### config.mk
export PLATFORM = ihp-sg13g2
export DESIGN_NAME = uart_tx_arbiter
export DESIGN_NICKNAME = d
export VERILOG_FILES = /design/src/rtl/uart_tx_arbiter.sv
export SDC_FILE = /design/constraint.sdc
export NUM_CORES = 1
export LEC_CHECK = 0
export ABC_AREA = 1
export BUFFER_PORTS_ARGS = -buffer_cell sg13g2_buf_2
export CELL_PAD_IN_SITES_DETAIL_PLACEMENT = 0
export CELL_PAD_IN_SITES_GLOBAL_PLACEMENT = 1
export CORE_ASPECT_RATIO = 1.4
export CORE_MARGIN = 17
export CORE_UTILIZATION = 45
export DETAILED_ROUTE_END_ITERATION = 6
export PLACE_DENSITY = 0.88
export SETUP_SLACK_MARGIN = 0.05
export SYNTH_ARGS = -nofsm -noshare
export SYNTH_HDL_FRONTEND = slang
export SYNTH_SLANG_ARGS = --single-unit
### constraint.sdc
create_clock -name clk -period 1.8 [get_ports clk]
set_input_delay 0.18 -clock clk [delete_from_list [all_inputs] [get_ports clk]]
set_output_delay 0.18 -clock clk [all_outputs]
set_load 0.005 [all_outputs]
### src/rtl/uart_tx_arbiter.sv
// Two-requester round-robin front end for a single UART transmitter.
// Accepts one byte at a time, launches it with a one-cycle tx_dv strobe and
// waits for the transmitter's done pulse, abandoning the transfer on timeout.
//
// state     | meaning
// ----------+-----------------------------------------------------------
// IDLE      | no transfer; arbitration open when the transmitter is ready
// LAUNCH    | byte registered, tx_dv asserted for this single cycle
// WAIT_DONE | waiting for tx_done, counting toward TIMEOUT_CYCLES
module uart_tx_arbiter #(
  parameter int unsigned TIMEOUT_CYCLES = 200000
) (
  input  logic       clk,
  input  logic       rst,
  input  logic       req0_valid,
  input  logic [7:0] req0_data,
  output logic       req0_ready,
  input  logic       req1_valid,
  input  logic [7:0] req1_data,
  output logic       req1_ready,
  output logic       tx_dv,
  output logic [7:0] tx_byte,
  input  logic       tx_done,
  input  logic       tx_ready,
  output logic [1:0] grant,
  output logic       busy,
  output logic       timeout_err
);

  localparam int unsigned CNT_W = (TIMEOUT_CYCLES > 1) ? $clog2(TIMEOUT_CYCLES) : 1;
  localparam logic [CNT_W-1:0] CNT_LAST = CNT_W'(TIMEOUT_CYCLES - 1);

  typedef enum logic [1:0] {
    IDLE      = 2'd0,
    LAUNCH    = 2'd1,
    WAIT_DONE = 2'd2
  } state_e;

  state_e           state_q, state_d;
  logic [7:0]       tx_byte_q, tx_byte_d;
  logic [1:0]       grant_q, grant_d;
  logic             ptr_q, ptr_d;        // last requester granted (0 or 1)
  logic [CNT_W-1:0] cnt_q, cnt_d;
  logic             to_q, to_d;
  logic             pick0, pick1;
  logic             accept0, accept1;

  // Round-robin pick: a lone requester wins, otherwise the one not served last.
  always_comb begin
    pick0   = req0_valid && (!req1_valid || ptr_q);
    pick1   = req1_valid && (!req0_valid || !ptr_q);
    accept0 = (state_q == IDLE) && tx_ready && pick0;
    accept1 = (state_q == IDLE) && tx_ready && pick1;
  end

  // Next-state and datapath updates for the transfer sequence.
  always_comb begin
    state_d   = state_q;
    tx_byte_d = tx_byte_q;
    grant_d   = grant_q;
    ptr_d     = ptr_q;
    cnt_d     = cnt_q;
    to_d      = 1'b0;
    case (state_q)
      IDLE: begin
        if (accept0) begin
          state_d   = LAUNCH;
          tx_byte_d = req0_data;
          grant_d   = 2'b01;
          ptr_d     = 1'b0;
        end else if (accept1) begin
          state_d   = LAUNCH;
          tx_byte_d = req1_data;
          grant_d   = 2'b10;
          ptr_d     = 1'b1;
        end
      end
      LAUNCH: begin
        cnt_d   = '0;
        state_d = WAIT_DONE;
      end
      WAIT_DONE: begin
        // A done arriving on the final count still counts as success.
        if (tx_done) begin
          state_d = IDLE;
          grant_d = 2'b00;
        end else if (cnt_q == CNT_LAST) begin
          state_d = IDLE;
          grant_d = 2'b00;
          to_d    = 1'b1;
        end else begin
          cnt_d = cnt_q + 1'b1;
        end
      end
      default: begin
        state_d = IDLE;
        grant_d = 2'b00;
      end
    endcase
  end

  // State and datapath registers.
  always_ff @(posedge clk or posedge rst) begin
    if (rst) begin
      state_q   <= IDLE;
      tx_byte_q <= 8'h00;
      grant_q   <= 2'b00;
      ptr_q     <= 1'b1;
      cnt_q     <= '0;
      to_q      <= 1'b0;
    end else begin
      state_q   <= state_d;
      tx_byte_q <= tx_byte_d;
      grant_q   <= grant_d;
      ptr_q     <= ptr_d;
      cnt_q     <= cnt_d;
      to_q      <= to_d;
    end
  end

  assign req0_ready  = accept0;
  assign req1_ready  = accept1;
  assign tx_dv       = (state_q == LAUNCH);
  assign tx_byte     = tx_byte_q;
  assign grant       = grant_q;
  assign busy        = (state_q != IDLE);
  assign timeout_err = to_q;

endmodule

==> impl_metrics.tcl, run 1 <==
set metrics [dict create \
    status "finished, final reports clean" \
    grt_pass1_wl_microns 7581 \
    io_buffers 36 \
    gp_congestion 0.5598 \
    ys_seq_area_share_pct 55.56 \
    syn_nets 203 \
    die_h_microns 127.7 \
    slew_viol_final 0 \
    ys.flop_type "dfrbpq_1" \
    fin_area_sq_mm 0.003322 \
    yosysTopAreaCellShare_pct 55.56 \
    drt_first_pass_iters 4 \
    clk_latency_ns 0.22 \
    clock_skew_ns 0.002286 \
    ys_top_cells_by_count "dfrbpq_1 (32), o21ai_1 (23), inv_1 (21)" \
    syn_inst 181 \
    ys_ff_latch 32 \
    grt_usage_pct 5.517 \
    crit_path_cell_trace "inv_1 -> nand2_1 -> inv_1 -> buf_1 -> buf_2" \
    cts.repair.resized 0 \
    p_clk_share_pct 17.1 \
    synth_area_per_cell_sq_um 15.59 \
    synth_largest_area_cell "dfrbpq_1" \
    drv_cap 0 \
    max-clock-path-buffers 2 \
    drive_above_1_share_pct 26.29 \
    synth_area_sq_mm 0.002821 \
    rsz0062_at_grt "no" \
    drcViolationCount 0 \
    wire_per_inst_microns 19.75 \
    intPower_mw 1.545 \
    fp-row-count 24 \
    cts_tree "built" \
    viasPerCell 5.461 \
    fmax_mhz 770.9 \
    first_iter_violations 66 \
    drt_wl_total_microns 4583 \
    grt_pass1_vias 1319 \
    yosysMostFrequentCell "dfrbpq_1" \
    timing.max_slew.rel_slack_pct 91.15 \
    htree_levels 3 \
    dpl.hpwl_microns 3695 \
    synth.area.top_cells "dfrbpq_1 (56%), o21ai_1 (7.4%), nand2_1 (4.9%)" \
    synth_warnings 1 \
    critPathMaxFanout 8 \
    io_pins 37 \
    arrival_ns 1.12 \
    antenna_cells 0 \
    seqPwrFrac_pct 63.4 \
    final_nets 256 \
    n_tap_cell 0 \
    power.density_mw_per_mm2 590.8 \
    drt-metal2-wl_microns 2495 \
    critPathMaxStageDelay_ns 0.20 \
    leakage_nw 176.7 \
    cts_sinks 32 \
    cp_common_cell "inv_1" \
    wl_metal4_microns 51 \
    fin_crit_ns 1.297 \
    coreArea_sq_mm 0.006009 \
    area_delta_synth_final_pct 17.75 \
    drv_fanout 0 \
    vias 1267 \
    hold_ws_ns 0.1630 \
    initial_utilization_pct 46.95 \
    numCtsBuffers 9 \
    hold_viol_final 0 \
    overflow 0 \
    crit_path_end_kind "output pin" \
    grt_max_degree 9 \
    wl_metal3_microns 2036 \
    power_switching_mw 0.4181 \
    post-route-period-util_pct 72.07 \
    fill_cells 370 \
    swShare_pct 21.30 \
    timing.setup.tns_ns 0 \
    crit_required_ns 1.62 \
    die-area_sq_mm 0.01289 \
    antenna_found_initial 0 \
    cp-start-kind "register" \
    ant_nets 0 \
    cts_root_buf "buf_4" \
    min_path_type "primary input to register" \
    finalSetupViolations 0 \
    placed_area_sq_mm 0.003192 \
    path_class "register to output pin" \
    ctsHoldBuffers 0 \
    p_comb_share_pct 19.5 \
    die_w_microns 100.9 \
    ir_drop_v 0.01797 \
    cts_setup_buffers 0 \
    path_clk_slew_ns 0.04 \
    ys_types 19 \
    crit_path_top_delay_cell "nand2_1" \
    worst_pin_slew_ns 0.2219 \
]
[cells in the final DEF, fill, tap and decap left out]
cell type  netlist  layout
and2_1           3       3
nor2b_2          4       4
nor2_1          19      19
a21oi_2          1       1
dfrbpq_1        32      32
nor3_2           1       1
nand2b_2         2       2
buf_2            1      37
inv_1           21      21
nand2_2          4       4
nor3_1          12      12
buf_1            2       8
nand2b_1        12      12
a21oi_1          6       6
buf_4            0       9
o21ai_1         23      23
nor2b_1          7       7
nand3_1          9       9
nor2_2           3       3
nand2_1         19      19
[sequential cells by signal, summed over array words and instances (netlist names)]
| name | flops |
|---|---|
| cnt_q | 18 |
| tx_byte | 8 |
| grant | 2 |
| state_q | 2 |
| ptr_q | 1 |
| timeout_err | 1 |
[worst max-delay path, delay by kind of cell, from the launching register on]
kind / cells / cell delay [ns]
buffers and inverters: 4 / 0.53
DFF: 1 / 0.18
and+or+nand+nor: 1 / 0.20
[logic make-up (layout without fill, tap and decap cells)]
| logic type | Yosys count | in the layout | share of synthesized area (%) |
|---|---|---|---|
| and+or+nand+nor | 95 | 95 | 29.71 |
| DFF | 32 | 32 | 55.56 |
| buffers and inverters | 24 | 75 | 4.887 |
| AOI/OAI and AO/OA | 30 | 30 | 9.839 |
[through the flow]
| step | power, mW | cells | setup WS, ns | utilization [%] |
|---|---|---|---|---|
| CTS | 1.985 | 232 | 0.4769 | 55.28 |
| global placement | 1.641 | 223 | 0.5775 | 53.11 |
| finish | 1.963 | 232 | 0.5028 | 55.28 |
| global route | 2.072 | 232 | 0.3902 | 55.28 |
| floorplan | 1.470 | 181 | 0.7094 | - |
| detailed placement | 1.648 | 223 | 0.5807 | 53.11 |
[power by group through the flow]
stage / logic, mW / registers (mW) / clock network (mW)
floorplan: 0.222 / 1.25 / 0
global placement: 0.386 / 1.26 / 0
detailed placement: 0.395 / 1.25 / 0
global route: 0.438 / 1.26 / 0.375
CTS: 0.390 / 1.25 / 0.348
finish: 0.383 / 1.24 / 0.336
[final timing paths]
path	from	end	slack [ns]	cells after the start
worst max-delay path	state_q[1]	tx_dv	0.50	5
worst min-delay path	tx_done	timeout_err	0.16	3
worst max register to register	cnt_q[8]	cnt_q[1]	0.57	11
worst min register to register	tx_byte[1]	tx_byte[1]	0.29	2
max in group asynchronous	rst	tx_byte[1]	1.06	4
min in group asynchronous	rst	cnt_q[1]	0.32	2
[routing by layer]
layer   global-route usage [%]  vias to the layer above  part of all wire [%]
Metal5                       0                        -                     0
Metal2                   15.10                      545                    54
Metal4                 0.07886                        0                   1.1
Metal3                   8.045                        7                    44
Metal1                       -                      715                     -
[area by class of cell]
type	count	area, sq um	area share [%]
Clock buffer	9	130.6	3.932
Inverter	21	114.3	3.441
Multi-Input combinational cell	125	1116	33.59
Sequential cell	32	1568	47.19
Timing Repair Buffer	45	393.7	11.85
No activity file was read; power rests on OpenSTA's default activity.
==> inputs of run 2 (changes only) <==
--- a/config.mk
+++ b/config.mk
@@ -11,9 +11,9 @@
 export CELL_PAD_IN_SITES_GLOBAL_PLACEMENT = 1
 export CORE_ASPECT_RATIO = 1.4
 export CORE_MARGIN = 17
-export CORE_UTILIZATION = 45
+export CORE_UTILIZATION = 38
 export DETAILED_ROUTE_END_ITERATION = 6
-export PLACE_DENSITY = 0.88
+export PLACE_DENSITY = 0.79
 export SETUP_SLACK_MARGIN = 0.05
 export SYNTH_ARGS = -nofsm -noshare
 export SYNTH_HDL_FRONTEND = slang
==> constraint.sdc (replaced) <==
create_clock -name clk -period 1 [get_ports clk]
set_input_delay 0.1 -clock clk [delete_from_list [all_inputs] [get_ports clk]]
set_output_delay 0.1 -clock clk [all_outputs]
set_load 0.005 [all_outputs]
==> impl_metrics.tcl, run 2 (synthesis gave the netlist of run 1 again) <==
set metrics [dict create \
    arrival_ns 1.36 \
    timing.setup.tns_ns -4.156 \
    grt_pass1_vias 1626 \
    fin_crit_ns 1.259 \
    critPathMaxFanout 6 \
    antenna_found_initial 0 \
    vias 1533 \
    place_inst 272 \
    post-route-period-util_pct 125.9 \
    ant_nets 0 \
    gp_congestion 0.5168 \
    timing.max_slew.rel_slack_pct 90.68 \
    largest-register "cnt_q" \
    worst_pin_slew_ns 0.2337 \
    coreArea_sq_mm 0.007123 \
    final_nets 324 \
    wire_per_inst_microns 19.40 \
    cp_common_cell "nand2_2" \
    area_delta_synth_final_pct 52.80 \
    overflow 0 \
    cp-start-kind "register" \
    ir_drop_v 0.008530 \
    drt_first_pass_iters 4 \
    min_path_type "primary input to register" \
    numCtsBuffers 9 \
    hold_viol_final 0 \
    die_h_microns 136.0 \
    grt_pass1_wl_microns 9864 \
    crit_path_end_kind "register" \
    final_common_cell "buf_1" \
    die_w_microns 106.8 \
    crit_required_ns 1.10 \
    die-area_sq_mm 0.01452 \
    status "finished, violations left" \
    max-clock-path-buffers 2 \
    path_class "register to register" \
    path_clk_slew_ns 0.04 \
    power.density_mw_per_mm2 967.8 \
    crit_path_cell_trace "nand3_1 -> nor2_2 -> nand3_1 -> nand2_2 -> nand2_2 -> nand2_2 -> nor2b_2 -> and2_1 -> nor3_2" \
    critPathMaxStageDelay_ns 0.18 \
    drv_cap 0 \
    htree_levels 3 \
    fmax_mhz 794.2 \
    cts_tree "built" \
    drv_fanout 0 \
    drt_wl_total_microns 5956 \
    dpl.hpwl_microns 4127 \
    clock_skew_ns 0.004548 \
    most-common-layout-cells "buf_1 (66), buf_2 (41), dfrbpq_1 (28)" \
    finalSetupViolations 26 \
    io_buffers 36 \
    n_tap_cell 0 \
    rsz0062_at_grt "yes" \
    worst_slack_ns -0.2591 \
    slew_viol_final 0 \
    violations "setup timing" \
    cts_root_buf "buf_4" \
    viasPerCell 4.993 \
    first_iter_violations 98 \
    grt_max_degree 9 \
    io_pins 37 \
    clk_latency_ns 0.22 \
    drcViolationCount 0 \
    antenna_cells 0 \
    layout.cells.non_filler 307 \
    cts_sinks 32 \
    grt_usage_pct 6.412 \
    fp-row-count 26 \
    fill_cells 402 \
    crit_path_top_delay_cell "dfrbpq_1" \
    initial_utilization_pct 39.61 \
    leakage_nw 203.8 \
    largest_reg_flops 18 \
    drive_above_1_share_pct 39.41 \
]
## run 2: changes by cell type in the layout (fill, tap and decap cells not counted), sizes merged
cell / previous run / this run
buf: 54 / 129
## run 2: final cells by class
cell class	count	area [sq um]	area share (%)
Clock buffer	16	181.4	4.209
Sequential cell	32	1575	36.53
Multi-Input combinational cell	125	1266	29.38
Inverter	21	137.9	3.199
Timing Repair Buffer	113	1150	26.68
## run 2: worst paths after layout
path	cells after the start	startpoint	endpoint	slack (ns)
min reg2reg	2	tx_byte[0]	tx_byte[0]	0.29
min in group asynchronous	2	rst	cnt_q[3]	0.27
max	9	cnt_q[2]	cnt_q[8]	-0.26
min	3	req0_data[5]	tx_byte[5]	0.11
max reg2reg	9	cnt_q[2]	cnt_q[8]	-0.26
max in group asynchronous	4	rst	state_q[0]	0.50
## run 2: report_power, final
part	switching [mW]	internal [mW]	total, mW
Combinational	0.553	0.665	1.22
Sequential	0.0903	2.15	2.24
Clock	0.309	0.407	0.716
Total	0.952	3.22	4.17
## run 2: timing repair
item                       4_1_cts  5_1_grt
gates resized for setup         41       21
hold buffers                     0        0
pin swaps                       11       16
setup buffers                   21       11
setup endpoints to repair       32       35
## run 2: stage by stage
stage               cell area [sq um]  util [%]  setup slack [ns]  power, mW  hold WS (ns)
floorplan                        2836         -          -0.05899      2.651        0.2267
global placement                 3638     51.07           -0.2067      3.123        0.2773
detailed placement               3638     51.07           -0.2135      3.137        0.2816
CTS                              4211     59.12           -0.1981      4.069       0.09430
global route                     4311     60.52           -0.3701      4.403       0.08545
finish                           4311     60.52           -0.2591      4.172        0.1112
## run 2: metal layers
| metal | GRT usage (%) | wire length, microns |
|---|---|---|
| Metal2 | 17.61 | 3538 |
| Metal4 | 0.4975 | 167 |
| Metal3 | 8.645 | 2227 |
| Metal5 | 0 | 23 |
## run 2: worst max-delay path, delay by kind of cell (launching register included)
family	cells	cell delay, ns
flip-flops	1	0.18
AND/OR/NAND/NOR	9	0.94
